The PDK used here is ASAP7 with modified .lib files: the timing, capacitance and power values were changed, while the .lef, .gds and wire RC files are unchanged. All results below are for the modified .lib, and differ from what the original PDK gives.

**config.mk**
```make
export PLATFORM = asap7
export DESIGN_NAME = drain_psum_lane
export DESIGN_NICKNAME = d
export VERILOG_FILES = /design/src/rtl/sauria_cfg_pkg.sv /design/src/rtl/fifo_memory_ff.sv /design/src/rtl/drain_psum_lane.sv
export SDC_FILE = /design/constraint.sdc
export NUM_CORES = 2
export LEC_CHECK = 0
export ABC_AREA = 1
export BUFFER_PORTS_ARGS = -buffer_cell BUFx2_ASAP7_75t_R
export CORE_MARGIN = 0.75
export CORE_UTILIZATION = 30
export CORNER = TC
export CTS_BUF_LIST = BUFx8_ASAP7_75t_R BUFx16f_ASAP7_75t_R
export DETAILED_ROUTE_END_ITERATION = 6
export PLACE_DENSITY_LB_ADDON = 0.05
export SYNTH_ARGS = -nofsm -noshare
export SYNTH_HDL_FRONTEND = slang
export SYNTH_SLANG_ARGS = --single-unit
export TC_NLDM_LIB_FILES = /design/modified/asap7sc7p5t_AO_RVT_TT_nldm_211120.lib /design/modified/asap7sc7p5t_INVBUF_RVT_TT_nldm_220122.lib /design/modified/asap7sc7p5t_OA_RVT_TT_nldm_211120.lib /design/modified/asap7sc7p5t_SIMPLE_RVT_TT_nldm_211120.lib /design/modified/asap7sc7p5t_SEQ_RVT_TT_nldm_220123.lib
```
**constraint.sdc**
```tcl
# times in ps, capacitances in fF
create_clock -name i_clk -period 1810 [get_ports i_clk]
set_input_delay 181 -clock i_clk [delete_from_list [all_inputs] [get_ports i_clk]]
set_output_delay 181 -clock i_clk [all_outputs]
set_load 10 [all_outputs]
```
**src/rtl/sauria_cfg_pkg.sv**
```systemverilog
// Shared configuration types for the SAURIA datapath lanes.
package sauria_cfg_pkg;

  typedef enum logic [1:0] {DRN_IDLE, DRN_RUN, DRN_FLUSH, DRN_DONE} drain_state_t;

  // Mask with the lowest n of w bits set (partial-word write enables).
  function automatic logic [31:0] low_mask(input int unsigned n);
    logic [31:0] m;
    m = '0;
    for (int k = 0; k < 32; k++) begin
      if (k < int'(n)) m[k] = 1'b1;
    end
    return m;
  endfunction

endpackage

```
**src/rtl/fifo_memory_ff.sv**
```systemverilog
// Flop-based first-word-fall-through FIFO with synchronous clear.
module fifo_memory_ff #(
  parameter int unsigned DEPTH = 8,
  parameter int unsigned IN_W  = 8,
  parameter int unsigned OUT_W = 8
) (
  input  logic             i_clk,
  input  logic             i_rst,
  input  logic             i_clear,
  input  logic             i_push,
  input  logic [IN_W-1:0]  i_data,
  input  logic             i_pop,
  output logic [OUT_W-1:0] o_data,
  output logic             o_full,
  output logic             o_empty
);
  localparam int unsigned PTR_W = $clog2(DEPTH);

  logic [IN_W-1:0]  mem_q [DEPTH];
  logic [PTR_W-1:0] wr_q, wr_d, rd_q, rd_d;
  logic [PTR_W:0]   cnt_q, cnt_d;
  logic             do_push, do_pop;

  assign o_full  = (cnt_q == (PTR_W+1)'(DEPTH));
  assign o_empty = (cnt_q == '0);
  assign o_data  = OUT_W'(mem_q[rd_q]);

  // A pop frees its slot in the same cycle, so a full FIFO can still accept.
  assign do_pop  = i_pop & ~o_empty;
  assign do_push = i_push & (~o_full | do_pop);

  always_comb begin
    wr_d  = wr_q;
    rd_d  = rd_q;
    cnt_d = cnt_q;
    if (i_clear) begin
      wr_d  = '0;
      rd_d  = '0;
      cnt_d = '0;
    end else begin
      if (do_push) wr_d = wr_q + 1'b1;
      if (do_pop)  rd_d = rd_q + 1'b1;
      cnt_d = cnt_q + (PTR_W+1)'(do_push) - (PTR_W+1)'(do_pop);
    end
  end

  always_ff @(posedge i_clk or posedge i_rst) begin
    if (i_rst) begin
      wr_q  <= '0;
      rd_q  <= '0;
      cnt_q <= '0;
    end else begin
      wr_q  <= wr_d;
      rd_q  <= rd_d;
      cnt_q <= cnt_d;
    end
  end

  always_ff @(posedge i_clk) begin
    if (do_push && !i_clear) mem_q[wr_q] <= i_data;
  end

endmodule

```
**src/rtl/drain_psum_lane.sv**
```systemverilog
// Drain lane: packs column results into SRAM words, buffers them and writes them out.
module drain_psum_lane
  import sauria_cfg_pkg::*;
#(
  parameter int unsigned FIFO_POSITIONS = 8,
  parameter int unsigned O_W            = 32,
  parameter int unsigned SRAM_W         = 128,
  parameter int unsigned ADR_W          = 10
) (
  input  logic                     i_clk,
  input  logic                     i_rst,
  input  logic                     i_start,
  input  logic [ADR_W-1:0]         i_base_addr,
  input  logic [ADR_W:0]           i_nwords,
  input  logic [O_W-1:0]           i_data,
  input  logic                     i_valid,
  input  logic                     i_pipeline_en,
  input  logic                     i_finalpush,
  input  logic                     i_clearfifo,
  input  logic                     i_sram_ready,
  output logic                     o_stall,
  output logic                     o_sram_wren,
  output logic [ADR_W-1:0]         o_sram_addr,
  output logic [SRAM_W-1:0]        o_sram_wdata,
  output logic [SRAM_W/O_W-1:0]    o_sram_wmask,
  output logic                     o_fifo_full,
  output logic                     o_fifo_empty,
  output logic                     o_done
);
  localparam int unsigned WPW    = SRAM_W / O_W;
  localparam int unsigned IDX_W  = $clog2(WPW);
  localparam int unsigned FIFO_W = SRAM_W + WPW;

  drain_state_t            state_q, state_d;
  logic [IDX_W-1:0]        idx_q, idx_d;
  logic [WPW-2:0][O_W-1:0] slots_q, slots_d;
  logic [ADR_W-1:0]        base_q, base_d, offset_q, offset_d, addr_q, addr_d;
  logic [ADR_W:0]          nwords_q, nwords_d, wcount_q, wcount_d;
  logic                    wren_q, wren_d;
  logic [SRAM_W-1:0]       wdata_q, wdata_d, push_data;
  logic [WPW-1:0]          wmask_q, wmask_d, push_mask;
  logic                    fifo_full, fifo_empty, fifo_clear, push, pop, cap, active;
  logic [FIFO_W-1:0]       head;

  assign active     = (state_q == DRN_RUN) || (state_q == DRN_FLUSH);
  assign cap        = i_valid & i_pipeline_en & ~fifo_full & (state_q == DRN_RUN) & ~i_clearfifo;
  assign pop        = active & ~fifo_empty & i_sram_ready & (wcount_q < nwords_q) & ~i_clearfifo;
  // Surplus words left over when a run completes are discarded.
  assign fifo_clear = i_clearfifo | (state_q == DRN_DONE);

  always_comb begin
    state_d   = state_q;
    idx_d     = idx_q;
    slots_d   = slots_q;
    base_d    = base_q;
    nwords_d  = nwords_q;
    offset_d  = offset_q;
    wcount_d  = wcount_q;
    addr_d    = addr_q;
    wdata_d   = wdata_q;
    wmask_d   = wmask_q;
    wren_d    = 1'b0;
    push      = 1'b0;
    push_data = '0;
    push_mask = '0;

    if (cap) begin
      if (idx_q == IDX_W'(WPW - 1)) begin
        push      = 1'b1;
        push_data = {i_data, slots_q};
        push_mask = '1;
        idx_d     = '0;
      end else begin
        slots_d[idx_q] = i_data;
        idx_d          = idx_q + 1'b1;
      end
    end else if ((state_q == DRN_FLUSH) && (idx_q != '0) && (!fifo_full || pop)) begin
      // Partial word: unfilled slots stay zero and are masked off.
      push      = 1'b1;
      push_mask = WPW'(low_mask(32'(idx_q)));
      for (int k = 0; k < int'(WPW) - 1; k++) begin
        if (k < int'(idx_q)) push_data[k*O_W +: O_W] = slots_q[k];
      end
      idx_d = '0;
    end

    if (pop) begin
      wren_d   = 1'b1;
      addr_d   = base_q + offset_q;
      wdata_d  = head[SRAM_W-1:0];
      wmask_d  = head[FIFO_W-1 -: WPW];
      offset_d = offset_q + 1'b1;
      wcount_d = wcount_q + 1'b1;
    end

    case (state_q)
      DRN_IDLE: begin
        if (i_start) begin
          base_d   = i_base_addr;
          nwords_d = i_nwords;
          offset_d = '0;
          wcount_d = '0;
          state_d  = (i_nwords == '0) ? DRN_DONE : DRN_RUN;
        end
      end
      DRN_RUN: begin
        if (wcount_q == nwords_q) state_d = DRN_DONE;
        else if (i_finalpush)     state_d = DRN_FLUSH;
      end
      DRN_FLUSH: begin
        if ((wcount_q == nwords_q) || (fifo_empty && (idx_q == '0))) state_d = DRN_DONE;
      end
      DRN_DONE: begin
        idx_d   = '0;
        state_d = DRN_IDLE;
      end
      default: state_d = DRN_IDLE;
    endcase

    if (i_clearfifo) begin
      state_d = DRN_IDLE;
      idx_d   = '0;
      slots_d = '0;
      wren_d  = 1'b0;
    end
  end

  always_ff @(posedge i_clk or posedge i_rst) begin
    if (i_rst) begin
      state_q  <= DRN_IDLE;
      idx_q    <= '0;
      slots_q  <= '0;
      base_q   <= '0;
      nwords_q <= '0;
      offset_q <= '0;
      wcount_q <= '0;
      wren_q   <= 1'b0;
      addr_q   <= '0;
      wdata_q  <= '0;
      wmask_q  <= '0;
    end else begin
      state_q  <= state_d;
      idx_q    <= idx_d;
      slots_q  <= slots_d;
      base_q   <= base_d;
      nwords_q <= nwords_d;
      offset_q <= offset_d;
      wcount_q <= wcount_d;
      wren_q   <= wren_d;
      addr_q   <= addr_d;
      wdata_q  <= wdata_d;
      wmask_q  <= wmask_d;
    end
  end

  fifo_memory_ff #(
    .DEPTH (FIFO_POSITIONS),
    .IN_W  (FIFO_W),
    .OUT_W (FIFO_W)
  ) u_fifo (
    .i_clk   (i_clk),
    .i_rst   (i_rst),
    .i_clear (fifo_clear),
    .i_push  (push),
    .i_data  ({push_mask, push_data}),
    .i_pop   (pop),
    .o_data  (head),
    .o_full  (fifo_full),
    .o_empty (fifo_empty)
  );

  assign o_stall      = fifo_full;
  assign o_fifo_full  = fifo_full;
  assign o_fifo_empty = fifo_empty;
  assign o_sram_wren  = wren_q;
  assign o_sram_addr  = addr_q;
  assign o_sram_wdata = wdata_q;
  assign o_sram_wmask = wmask_q;
  assign o_done       = (state_q == DRN_DONE);

endmodule
```
**asap7_excerpts/config.mk**
```make
# From asap7/config.mk (excerpt)
# The design's config.mk overrides what is set with ?=.
export DONT_USE_CELLS          = *x1p*_ASAP7* *xp*_ASAP7*
export DONT_USE_CELLS          += SDF* ICG*
export MIN_ROUTING_LAYER       ?= M2
export MIN_CLK_ROUTING_LAYER   ?= M4
export MAX_ROUTING_LAYER       ?= M7
```
**asap7_excerpts/tech.lef**
```lef
# From asap7/lef/asap7_tech_1x_201209.lef (excerpt)
LAYER M2
  TYPE ROUTING ;
  DIRECTION HORIZONTAL ;
  WIDTH 0.018 ;
  PITCH 0.045 0.036 ;
END M2
LAYER M3
  TYPE ROUTING ;
  DIRECTION VERTICAL ;
  PITCH 0.036 ;
  WIDTH 0.018 ;
END M3
LAYER M4
  TYPE ROUTING ;
  DIRECTION HORIZONTAL ;
  PITCH 0.048 ;
  WIDTH 0.024 ;
END M4
LAYER M5
  TYPE ROUTING ;
  DIRECTION VERTICAL ;
  PITCH 0.048 ;
  WIDTH 0.024 ;
END M5
LAYER M6
  TYPE ROUTING ;
  DIRECTION HORIZONTAL ;
  PITCH 0.064 ;
  WIDTH 0.032 ;
END M6
LAYER M7
  TYPE ROUTING ;
  DIRECTION VERTICAL ;
  PITCH 0.064 ;
  WIDTH 0.032 ;
  TYPE ROUTING ;
  DIRECTION VERTICAL ;
END M7
# From asap7/lef/asap7sc7p5t_28_R_1x_220121a.lef (excerpt)
SITE asap7sc7p5t
  CLASS CORE ;
  SIZE 0.054 BY 0.270 ;
END asap7sc7p5t
```
**asap7_excerpts/setRC.tcl**
```tcl
# From asap7/setRC.tcl (excerpt)
# kohm/um and fF/um, for estimates until the routed wires are extracted.
set_layer_rc -layer M2 -resistance 4.62311E-02 -capacitance 1.84542E-01
set_layer_rc -layer M3 -resistance 3.63251E-02 -capacitance 1.53955E-01
set_layer_rc -layer M4 -resistance 2.03083E-02 -capacitance 1.89434E-01
set_layer_rc -layer M5 -resistance 1.93005E-02 -capacitance 1.71593E-01
set_layer_rc -layer M6 -resistance 1.18619E-02 -capacitance 1.76146E-01
set_layer_rc -layer M7 -resistance 1.25311E-02 -capacitance 1.47030E-01
set_wire_rc -signal -resistance 3.23151E-02 -capacitance 1.73323E-01
set_wire_rc -clock -resistance 5.13971E-02 -capacitance 1.44549E-01
```
**asap7_excerpts/modified/cells.lib**
```liberty
/* modified .lib: these are not the original PDK's values */
/* An excerpt, not the whole library; the values are the modified ones that the flow read. Cells:
   for some kinds of gate, the type with the most total area after synthesis. Some cells of the
   worst setup path after layout are included. Some of that path's arcs have their delay table, with
   only the index points near the path's slews and loads. Where several tables fit an arc's edges,
   the slowest sets its delay; tables that set no delay on this path are left out. Further tables
   are examples, with their first few index points only. Units and nominal conditions, the same in
   each file, are given once. Everything else is left out. */
/* /design/modified/asap7sc7p5t_AO_RVT_TT_nldm_211120.lib (modified) */
library (asap7sc7p5t_AO_RVT_TT_nldm_211120) {
  delay_model : table_lookup;
  capacitive_load_unit (1,ff);
  leakage_power_unit : "1pW";
  time_unit : "1ps";
  voltage_unit : "1V";
  nom_voltage : 0.7;
  lu_table_template (delay_template_7x7_x1) {
    variable_1 : input_net_transition;
    variable_2 : total_output_net_capacitance;
  }
  cell (AO21x1_ASAP7_75t_R) {
    area : 0.08748;
    leakage_power () {
      value : 132.253;
    }
    pin (Y) {
      direction : output;
      function : "(A1 * A2) + (B)";
      max_capacitance : 46.08;
      timing () {
        related_pin : "A1";
        timing_sense : positive_unate;
        timing_type : combinational;
        cell_rise (delay_template_7x7_x1) {
          index_1 ("5, 10");
          index_2 ("0.72, 1.44, 2.88");
          values ( \
            "28.2719, 33.8209, 43.9041", \
            "30.1505, 35.6968, 45.7708" \
          );
        }
      }
    }
    pin (A1) {
      direction : input;
      capacitance : 0.600507;
    }
    pin (A2) {
      direction : input;
      capacitance : 0.615622;
    }
    pin (B) {
      direction : input;
      capacitance : 0.616396;
    }
  }
}
/* /design/modified/asap7sc7p5t_INVBUF_RVT_TT_nldm_220122.lib (modified) */
library (asap7sc7p5t_INVBUF_RVT_TT_nldm_211120) {
  lu_table_template (delay_template_7x7_x1) {
    variable_1 : input_net_transition;
    variable_2 : total_output_net_capacitance;
  }
  cell (BUFx2_ASAP7_75t_R) {
    area : 0.0729;
    leakage_power () {
      value : 109.141;
    }
    pin (Y) {
      direction : output;
      function : "A";
      max_capacitance : 92.16;
    }
    pin (A) {
      direction : input;
      capacitance : 0.68922;
    }
  }
  cell (BUFx3_ASAP7_75t_R) {
    area : 0.08748;
    pin (Y) {
      direction : output;
      function : "A";
      max_capacitance : 92.16;
      timing () {
        related_pin : "A";
        timing_sense : positive_unate;
        timing_type : combinational;
        cell_fall (delay_template_7x7_x1) {
          index_1 ("160, 320");
          index_2 ("46.08, 92.16");
          values ( \
            "99.9197, 149.437", \
            "117.389, 166.55" \
          );
        }
      }
    }
    pin (A) {
      direction : input;
      capacitance : 0.812171;
    }
  }
  cell (INVx1_ASAP7_75t_R) {
    area : 0.04374;
    leakage_power () {
      value : 51.6704;
    }
    pin (Y) {
      direction : output;
      function : "!A";
      max_capacitance : 46.08;
      timing () {
        related_pin : "A";
        timing_sense : negative_unate;
        timing_type : combinational;
        cell_rise (delay_template_7x7_x1) {
          index_1 ("20, 40");
          index_2 ("0.72, 1.44, 2.88");
          values ( \
            "13.9118, 18.3223, 25.3975", \
            "18.8279, 24.8383, 33.8833" \
          );
        }
      }
    }
    pin (A) {
      direction : input;
      capacitance : 0.545537;
    }
  }
}
/* /design/modified/asap7sc7p5t_OA_RVT_TT_nldm_211120.lib (modified) */
library (asap7sc7p5t_OA_RVT_TT_nldm_211120) {
  lu_table_template (delay_template_7x7_x1) {
    variable_1 : input_net_transition;
    variable_2 : total_output_net_capacitance;
  }
  power_lut_template (power_template_7x7_x1) {
    variable_1 : input_transition_time;
    variable_2 : total_output_net_capacitance;
  }
  cell (OAI21x1_ASAP7_75t_R) {
    area : 0.11664;
    leakage_power () {
      value : 103.663;
    }
    pin (Y) {
      direction : output;
      function : "(!A1 * !A2) + (!B)";
      max_capacitance : 46.08;
      timing () {
        related_pin : "B";
        timing_sense : negative_unate;
        timing_type : combinational;
        when : "(!A1 * A2)";
        cell_fall (delay_template_7x7_x1) {
          index_1 ("40, 80");
          index_2 ("0.72, 1.44");
          values ( \
            "15.1796, 18.4713", \
            "19.6207, 24.0732" \
          );
        }
      }
      internal_power () {
        related_pin : "B";
        when : "(!A1 * A2)";
        rise_power (power_template_7x7_x1) {
          index_1 ("5, 10");
          index_2 ("0.72, 1.44, 2.88");
          values ( \
            "0.231211, 0.233694, 0.237684", \
            "0.224476, 0.228974, 0.230608" \
          );
        }
      }
    }
    pin (A1) {
      direction : input;
      capacitance : 0.967788;
    }
    pin (A2) {
      direction : input;
      capacitance : 0.828672;
    }
    pin (B) {
      direction : input;
      capacitance : 1.0881;
    }
  }
}
/* /design/modified/asap7sc7p5t_SIMPLE_RVT_TT_nldm_211120.lib (modified) */
library (asap7sc7p5t_SIMPLE_RVT_TT_nldm_211120) {
  lu_table_template (delay_template_7x7_x1) {
    variable_1 : input_net_transition;
    variable_2 : total_output_net_capacitance;
  }
  power_lut_template (power_template_7x7_x1) {
    variable_1 : input_transition_time;
    variable_2 : total_output_net_capacitance;
  }
  cell (AND2x2_ASAP7_75t_R) {
    area : 0.08748;
    leakage_power () {
      value : 206.705;
    }
    pin (Y) {
      direction : output;
      function : "(A * B)";
      max_capacitance : 92.16;
      timing () {
        related_pin : "B";
        timing_sense : positive_unate;
        timing_type : combinational;
        cell_rise (delay_template_7x7_x1) {
          index_1 ("80, 160");
          index_2 ("5.76, 11.52, 23.04");
          values ( \
            "45.1209, 56.7261, 79.3344", \
            "54.0447, 65.6103, 88.2886" \
          );
        }
      }
    }
    pin (A) {
      direction : input;
      capacitance : 0.44466;
    }
    pin (B) {
      direction : input;
      capacitance : 0.484216;
    }
  }
  cell (FAx1_ASAP7_75t_R) {
    area : 0.20412;
    leakage_power () {
      value : 184.604;
    }
    pin (CON) {
      direction : output;
      function : "(!A * !B) + (!A * !CI) + (!B * !CI)";
      max_capacitance : 46.08;
      timing () {
        related_pin : "A";
        timing_sense : negative_unate;
        timing_type : combinational;
        cell_rise (delay_template_7x7_x1) {
          index_1 ("5, 10, 20");
          index_2 ("0.72, 1.44");
          values ( \
            "34.3899, 44.478", \
            "37.2544, 47.4388", \
            "42.3802, 52.5518" \
          );
        }
      }
    }
    pin (SN) {
      direction : output;
      function : "(A * B * !CI) + (A * !B * CI) + (!A * B * CI) + (!A * !B * !CI)";
      max_capacitance : 46.08;
    }
    pin (A) {
      direction : input;
      capacitance : 2.13754;
    }
    pin (B) {
      direction : input;
      capacitance : 2.33615;
    }
    pin (CI) {
      direction : input;
      capacitance : 1.74852;
    }
  }
  cell (NAND2x1_ASAP7_75t_R) {
    area : 0.08748;
    leakage_power () {
      value : 118.606;
    }
    pin (Y) {
      direction : output;
      function : "(!A) + (!B)";
      max_capacitance : 46.08;
      timing () {
        related_pin : "B";
        timing_sense : negative_unate;
        timing_type : combinational;
        cell_rise (delay_template_7x7_x1) {
          index_1 ("40, 80, 160, 320");
          index_2 ("0.72, 1.44, 2.88, 5.76, 11.52, 23.04, 46.08");
          values ( \
            "17.0649, 21.6118, 28.6908, 40.1436, 62.0177, 105.861, 192.666", \
            "23.1866, 29.4686, 39.0586, 53.6472, 76.2133, 119.645, 206.628", \
            "32.1564, 40.5997, 53.7815, 74.0346, 103.919, 149.076, 236.3", \
            "45.6207, 56.61, 74.9037, 102.364, 143.894, 203.652, 294.828" \
          );
        }
      }
      internal_power () {
        related_pin : "B";
        rise_power (power_template_7x7_x1) {
          index_1 ("5, 10");
          index_2 ("0.72, 1.44, 2.88");
          values ( \
            "0.122154, 0.127013, 0.130949", \
            "0.117348, 0.121155, 0.125559" \
          );
        }
      }
    }
    pin (A) {
      direction : input;
      capacitance : 1.26743;
    }
    pin (B) {
      direction : input;
      capacitance : 1.26762;
    }
  }
  cell (NOR2x1_ASAP7_75t_R) {
    area : 0.08748;
    leakage_power () {
      value : 115.709;
    }
    pin (Y) {
      direction : output;
      function : "(!A * !B)";
      max_capacitance : 46.08;
    }
    pin (A) {
      direction : input;
      capacitance : 0.89121;
    }
    pin (B) {
      direction : input;
      capacitance : 0.90529;
    }
  }
  cell (NOR3x1_ASAP7_75t_R) {
    area : 0.16038;
    pin (Y) {
      direction : output;
      function : "(!A * !B * !C)";
      max_capacitance : 46.08;
      timing () {
        related_pin : "A";
        timing_sense : negative_unate;
        timing_type : combinational;
        cell_fall (delay_template_7x7_x1) {
          index_1 ("20, 40");
          index_2 ("1.44, 2.88, 5.76");
          values ( \
            "17.7257, 23.2147, 33.6368", \
            "23.1469, 30.264, 41.318" \
          );
        }
      }
    }
    pin (A) {
      direction : input;
      capacitance : 1.1711;
    }
    pin (B) {
      direction : input;
      capacitance : 1.13761;
    }
    pin (C) {
      direction : input;
      capacitance : 1.09933;
    }
  }
  cell (OR3x1_ASAP7_75t_R) {
    area : 0.08748;
    leakage_power () {
      value : 136.325;
    }
    pin (Y) {
      direction : output;
      function : "(A) + (B) + (C)";
      max_capacitance : 46.08;
      timing () {
        related_pin : "A";
        timing_sense : positive_unate;
        timing_type : combinational;
        cell_rise (delay_template_7x7_x1) {
          index_1 ("5, 10");
          index_2 ("0.72, 1.44, 2.88");
          values ( \
            "13.5708, 16.6923, 22.6243", \
            "15.28, 18.3956, 24.337" \
          );
        }
      }
    }
    pin (A) {
      direction : input;
      capacitance : 0.763047;
    }
    pin (B) {
      direction : input;
      capacitance : 0.71345;
    }
    pin (C) {
      direction : input;
      capacitance : 0.713819;
    }
  }
  cell (TIEHIx1_ASAP7_75t_R) {
    area : 0.04374;
    leakage_power () {
      value : 0.640088;
    }
    pin (H) {
      direction : output;
      function : "1";
    }
  }
  cell (XOR2x2_ASAP7_75t_R) {
    area : 0.16038;
    leakage_power () {
      value : 296.726;
    }
    pin (Y) {
      direction : output;
      function : "(A * !B) + (!A * B)";
      max_capacitance : 92.16;
      timing () {
        related_pin : "A";
        timing_sense : positive_unate;
        timing_type : combinational;
        when : "!B";
        cell_rise (delay_template_7x7_x1) {
          index_1 ("5, 10, 20");
          index_2 ("1.44, 2.88");
          values ( \
            "31.3564, 36.6743", \
            "32.9984, 38.3127", \
            "36.0431, 41.3326" \
          );
        }
      }
    }
    pin (A) {
      direction : input;
      capacitance : 1.06817;
    }
    pin (B) {
      direction : input;
      capacitance : 1.12756;
    }
  }
}
/* /design/modified/asap7sc7p5t_SEQ_RVT_TT_nldm_220123.lib (modified) */
library (asap7sc7p5t_SEQ_RVT_TT_nldm_220123) {
  lu_table_template (delay_template_7x7) {
    variable_1 : input_net_transition;
    variable_2 : total_output_net_capacitance;
  }
  power_lut_template (passive_power_template_7x1) {
    variable_1 : input_transition_time;
  }
  cell (DFFASRHQNx1_ASAP7_75t_R) {
    area : 0.37908;
    pin (QN) {
      direction : output;
      function : "IQN";
      max_capacitance : 46.08;
      timing () {
        related_pin : "CLK";
        timing_sense : non_unate;
        timing_type : rising_edge;
        cell_rise (delay_template_7x7) {
          index_1 ("10, 20, 40");
          index_2 ("2.88, 5.76, 11.52");
          values ( \
            "97.4264, 118.024, 153.471", \
            "102.337, 122.928, 158.404", \
            "110.475, 131.072, 166.513" \
          );
        }
      }
    }
    pin (CLK) {
      direction : input;
      capacitance : 0.416609;
    }
    pin (D) {
      direction : input;
      capacitance : 0.505511;
    }
    pin (RESETN) {
      direction : input;
      capacitance : 0.665811;
    }
    pin (SETN) {
      direction : input;
      capacitance : 0.971505;
    }
    ff (IQN,IQNN) {
      clear : "!SETN";
      clocked_on : "CLK";
      next_state : "!D";
      preset : "!RESETN";
    }
  }
  cell (DFFHQNx1_ASAP7_75t_R) {
    area : 0.2916;
    leakage_power () {
      value : 236.629;
    }
    pin (QN) {
      direction : output;
      function : "IQN";
      max_capacitance : 46.08;
    }
    pin (CLK) {
      direction : input;
      capacitance : 0.427262;
      internal_power () {
        when : "(!D * !QN)";
        fall_power (passive_power_template_7x1) {
          index_1 ("5, 10, 20");
          values ( \
            "0.499238, 0.496252, 0.49112" \
          );
        }
      }
    }
    pin (D) {
      direction : input;
      capacitance : 0.50294;
    }
    ff (IQN,IQNN) {
      clocked_on : "CLK";
      next_state : "!D";
    }
  }
}
```
The following results are with the modified .lib, not the original.
# --- Cells and area after synthesis, for the excerpt's cell types ---
synth_cells_by_type:
  columns: ["cell", "count", "area_um2"]
  rows:
  - ["DFFHQNx1", 1056, 307.930]
  - ["OAI21x1", 1733, 202.137]
  - ["DFFASRHQNx1", 295, 111.829]
  - ["NAND2x1", 719, 62.898]
  - ["AO21x1", 565, 49.426]
  - ["INVx1", 1119, 48.945]
  - ["BUFx2", 432, 31.493]
  - ["OR3x1", 239, 20.908]
  - ["BUFx3", 79, 6.911]
  - ["NOR2x1", 58, 5.074]
  - ["AND2x2", 54, 4.724]
  - ["XOR2x2", 10, 1.604]
  - ["FAx1", 6, 1.225]
  - ["NOR3x1", 3, 0.481]
  - ["TIEHIx1", 1, 0.044]
  - ["types not in the excerpt (23)", 823, 95.426]
  - ["total", 7192, 951.053]

# --- Cell delays on the worst setup path of the routed design ---
# Extracted parasitics: loads include the wires, and delays are computed at the effective capacitance, not at the whole load.
layout_launch:
  path_kind: "reg2reg"
  launch_clock_arrival_ps: 118.0
layout_path_arcs:
  columns: ["cell", "arc", "edge_in_out", "wire_delay_in_ps", "input_slew_ps", "fanout", "output_load_fF", "arc_delay_ps"]
  rows:
  - ["DFFASRHQNx1", "CLK->QN", "rise->rise", 0.0, 17.2, 9, 7.54, 132.1]
  - ["AND2x2", "B->Y", "rise->rise", 0.9, 117.8, 21, 15.21, 66.4]
  - ["NOR2x1", "B->Y", "rise->fall", 0.3, 75.8, 1, 1.82, 30.3]
  - ["NAND3x1", "B->Y", "fall->rise", 0.2, 33.3, 1, 1.34, 23.6]
  - ["NOR3x1", "A->Y", "rise->fall", 0.1, 24.0, 4, 4.23, 29.3]
  - ["NAND2x1", "B->Y", "fall->rise", 0.6, 43.7, 2, 1.78, 24.0]
  - ["OAI21x1", "A2->Y", "rise->fall", 0.1, 26.7, 3, 4.08, 21.1]
  - ["INVx1", "A->Y", "fall->rise", 1.3, 36.3, 1, 1.18, 21.5]
  - ["OAI21x1", "A1->Y", "rise->fall", 0.1, 24.2, 8, 11.55, 40.1]
  - ["NAND2x1", "B->Y", "fall->rise", 2.3, 89.7, 19, 24.54, 125.7]
  - ["NOR2x2", "B->Y", "rise->fall", 2.9, 226.4, 20, 28.89, 127.4]
  - ["BUFx3", "A->Y", "fall->fall", 3.1, 172.3, 42, 58.51, 103.4]
  - ["BUFx3", "A->Y", "fall->fall", 22.4, 165.6, 41, 52.78, 98.2]
  - ["NAND2x1", "B->Y", "fall->rise", 22.2, 152.2, 1, 1.22, 36.9]
  - ["OAI21x1", "B->Y", "rise->fall", 0.1, 40.2, 1, 0.54, 14.4]
layout_capture:
  t_arrival_ps: 1069.1
  required_time_ps: 1908.2
  path_slack_ps: 839.2

The following results are with the modified .lib, not the original.
==> summary.md <==
| Metric | Value |
|---|---|
| Power per cell area | 1730 nW/um2 |
| Internal | approximately 0.0011 W |
| Critical Path Source Type | flip-flop |
| First-pass GRT wire length | 39,400 um |
| R2r endpoint | u_fifo.mem_q[2][18]$_DFFE_PP_ |
| WL final | 28,100 um |
| Comb pwr share | approximately 22% |
| DR vias | 64,000 |
| Path depth of the worst reg2reg path | 14 |
| Final setup violation count | 0 |
| Area grow syn2layout | 4.45% |
| Synthesized cell area | 951 um2 |
| Slew Viols, Final | between 40 and 50 |
| Fill count | 14,700 |
| Max Clock Skew | 13.7 ps |
| NetSw | around 0.00065 W |
| DRT iter0 DRCs | just under 1,000 |
| CTS tree | done |
| Worst-Margin Slew | 425 ps |
| CORE AREA | 3160 um2 |
| Vias in the first global route | 56,600 |
| Most frequent cells in the layout | OAI21x1, INVx1, DFFHQNx1 |
| Worst skew pair latency | 118 ps |
| Slowest stage cell on the critical path | DFFASRHQNx1 |
| Mapped Cells | slightly above 7,000 |
| Final period util | between 50 and 60% |
| Ys async rst share | 21.8% |
| Critical path, cell by cell | AND2x2, NOR2x1, NAND3x1, NOR3x1, NAND2x1, OAI21x1, INVx1, OAI21x1, NAND2x1, NOR2x2, BUFx3, BUFx3, NAND2x1, OAI21x1 |
| Crit path buf inv count | 3 |
| Leak | 840 nW |
| Detailed Routing Iterations Pass 1 | 4 |
| Routed wl M3 | ~14,000 um |
| Nets | 7,369 |
| Worst path max stage delay | 132 ps |
| Synth area leaders | DFFHQNx1, OAI21x1, DFFASRHQNx1 |
| Site row count | 208 |
| Post-synthesis register bit count | 1,351 |
| Fraction of layout cells with a size suffix above 1 | between 10% and 20% |
| Post-route DRC | 0 |
| Setup TNS | 0 ps |
| Crit path required time | 1908 ps |
| Wire length on M2 | about 13,000 um |
| Slew headroom | -32.9% |
| Io pins | 208 |
| Clock tree sinks | approximately 1,400 |
| Status | finished with violations |
| Max IR drop VDD | 0.000734 V |
| Max_cap viols | 0 |
| Top cell family by delay on the critical path | simple AND/OR/NAND/NOR gates |
| Max Clk Rate | 1.03 GHz |
| CTS buffer count | 73 |
| Post-route antenna net violation count | 0 |
| Synth cell types | 38 |
| Clk pwr share | 29.4% |
| Seq/Total Area, Yosys | 44.1% |
| GRT Total Usage | roughly a tenth |
| Maximum fanout along the worst path | 42 |
| Critical path type | reg2reg |
| Critical path data arrival time | around 1100 ps |
| Worst min path class | in2async |
| Crit path time final | 971 ps |
| Die Footprint | 3340 um2 |
| R2r startpoint | state_q[1]$_DFFE_PP0P_ |
| CTS resizes | 0 |
| Die Span Y | between 50 and 60 um |
| Hpwl dp | roughly 15,000 um |
| Sw Share | 37.7% |
| Layout Utilization | 31.4% |
| Violations in the final reports | max-slew violations |
| Most common cell after layout, fill and taps aside | OAI21x1 |
| # port buffers | 207 |
| Die X-Extent | a little under 60 um |
| Hold-fix buffers, CTS | 0 |
| Post-CTS Setup Bufs | 0 |
| Mean Syn Cell Area | around 0.13 um2 |
| Initial core utilization | 30.1% |
| Vias/cell | 8.02 |
| Routed M4 length | 1550 um |
| Clk slew on worst S/H paths | 18 ps |
| Final hold violations | 0 |
| Flop pwr share | 48.2% |
| Ys Warns | 1 |
| Largest net degree at the start of global routing | ~120 |
| WL/cell | roughly 3.5 um |
| RePlAce Congestion | 0.540 |
| Reg2reg setup slack | 839 ps |
| Kind of capture point of the worst setup path | flip-flop |
| CTS root buffer | BUFx16f |
| Total number of H-tree levels | 3 |
| Clock buffer depth | 4 |
| Yosys top cell by area | DFFHQNx1 |
| RSZ-0062 raised after global routing | false |
| Grt ovf | 0 |
| Prevailing post-synth register cell | DFFHQNx1 |
| Diode count | 0 |
| Yosys top cell area share | 32.4% |
## registers in the layout, indices dropped and copies added, names as in the netlist, 10 cells and up
name / cells
o_sram_wdata: 128
base_q: 10
o_sram_addr: 10
slots_q: 96
nwords_q: 11
u_fifo.mem_q: 1056
offset_q: 10
wcount_q: 11
## metal layers
metal | track usage (%) | part of all wire [%] | vias to the layer above
M7 | 0 | 0 | -
M6 | 0 | 0 | 0
M5 | 1.00 | 1.2 | 0
M4 | 1.78 | 5.5 | 263
M3 | 20.0 | 48 | 2313
M2 | 25.1 | 45 | 37900
M1 | - | - | 23500
## cell families after synthesis
logic type | synth area share (%)
DFF | 44.1
AOI/OAI and AO/OA | 33.7
and+or+nand+nor | 11.7
xor gates and xnor gates | 0.236
adders and majority gates | 0.129
other | 0.00460
buffers and inverters | 10.2
## per-stage QoR
step | std cells | worst slack (ps) | area [um2] | hold slack (ps) | total power [W]
2_1_floorplan | 7486 | 767 | 964 | 66.1 | 0.00116
3_3_place_gp | 7847 | 788 | 961 | 67.8 | 0.00124
3_5_place_dp | 7847 | 787 | 961 | 68.4 | 0.00124
4_1_cts | 7976 | 846 | 991 | 38.8 | 0.00174
5_1_grt | 7982 | 801 | 993 | 49.3 | 0.00178
6_report | 7982 | 839 | 993 | 59.7 | 0.00172
## worst max path at each step
stage	cells past startpoint	slack, ps	to	from
floorplan	1	767	base_q[0]$_DFFE_PP0P_	i_rst
global placement	17	788	u_fifo.mem_q[2][40]$_DFFE_PP_	i_clearfifo
detailed placement	17	787	u_fifo.mem_q[2][40]$_DFFE_PP_	i_clearfifo
CTS	14	846	u_fifo.mem_q[2][81]$_DFFE_PP_	state_q[1]$_DFFE_PP0P_
global route	14	801	u_fifo.mem_q[2][18]$_DFFE_PP_	state_q[1]$_DFFE_PP0P_
finish	14	839	u_fifo.mem_q[2][18]$_DFFE_PP_	state_q[1]$_DFFE_PP0P_
## final cells by class
class / instances / area [um2] / area share (%)
Inverter: 1127 / 50.0 / 5.04
Clock inverter: 43 / 3.00 / 0.302
Sequential cell: 1351 / 420 / 42.3
Multi-Input combinational cell: 4143 / 434 / 43.7
Clock buffer: 86 / 26.3 / 2.64
Tap cell: 626 / 18.3 / 1.84
Timing Repair Buffer: 311 / 28.7 / 2.89
Tie cell: 295 / 12.9 / 1.30
## Yosys cell counts (all sizes together), types with 2 or more instances
master	n
NAND2	744
AO21	565
DFFHQN	1056
OAI21	1733
NOR2	65
NOR3	3
OR5	2
XNOR2	4
AO22	96
OR2	6
AND3	47
OAI22	8
AND2	54
DFFASRHQN	295
AND5	5
AND4	3
OR3	239
BUF	570
INV	1127
OA211	22
AO32	132
XOR2	10
OA21	359
FA	6
NAND3	37
## power groups by stage
stage	Sequential [W]	Combinational (W)	Clock (W)
6_report	0.000827	0.000383	0.000505
5_1_grt	0.000829	0.000405	0.000545
4_1_cts	0.000829	0.000389	0.000518
3_5_place_dp	0.000852	0.000388	0
3_3_place_gp	0.000852	0.000388	0
2_1_floorplan	0.000848	0.000311	0
Note: power is estimated with default switching activity, not from simulation.
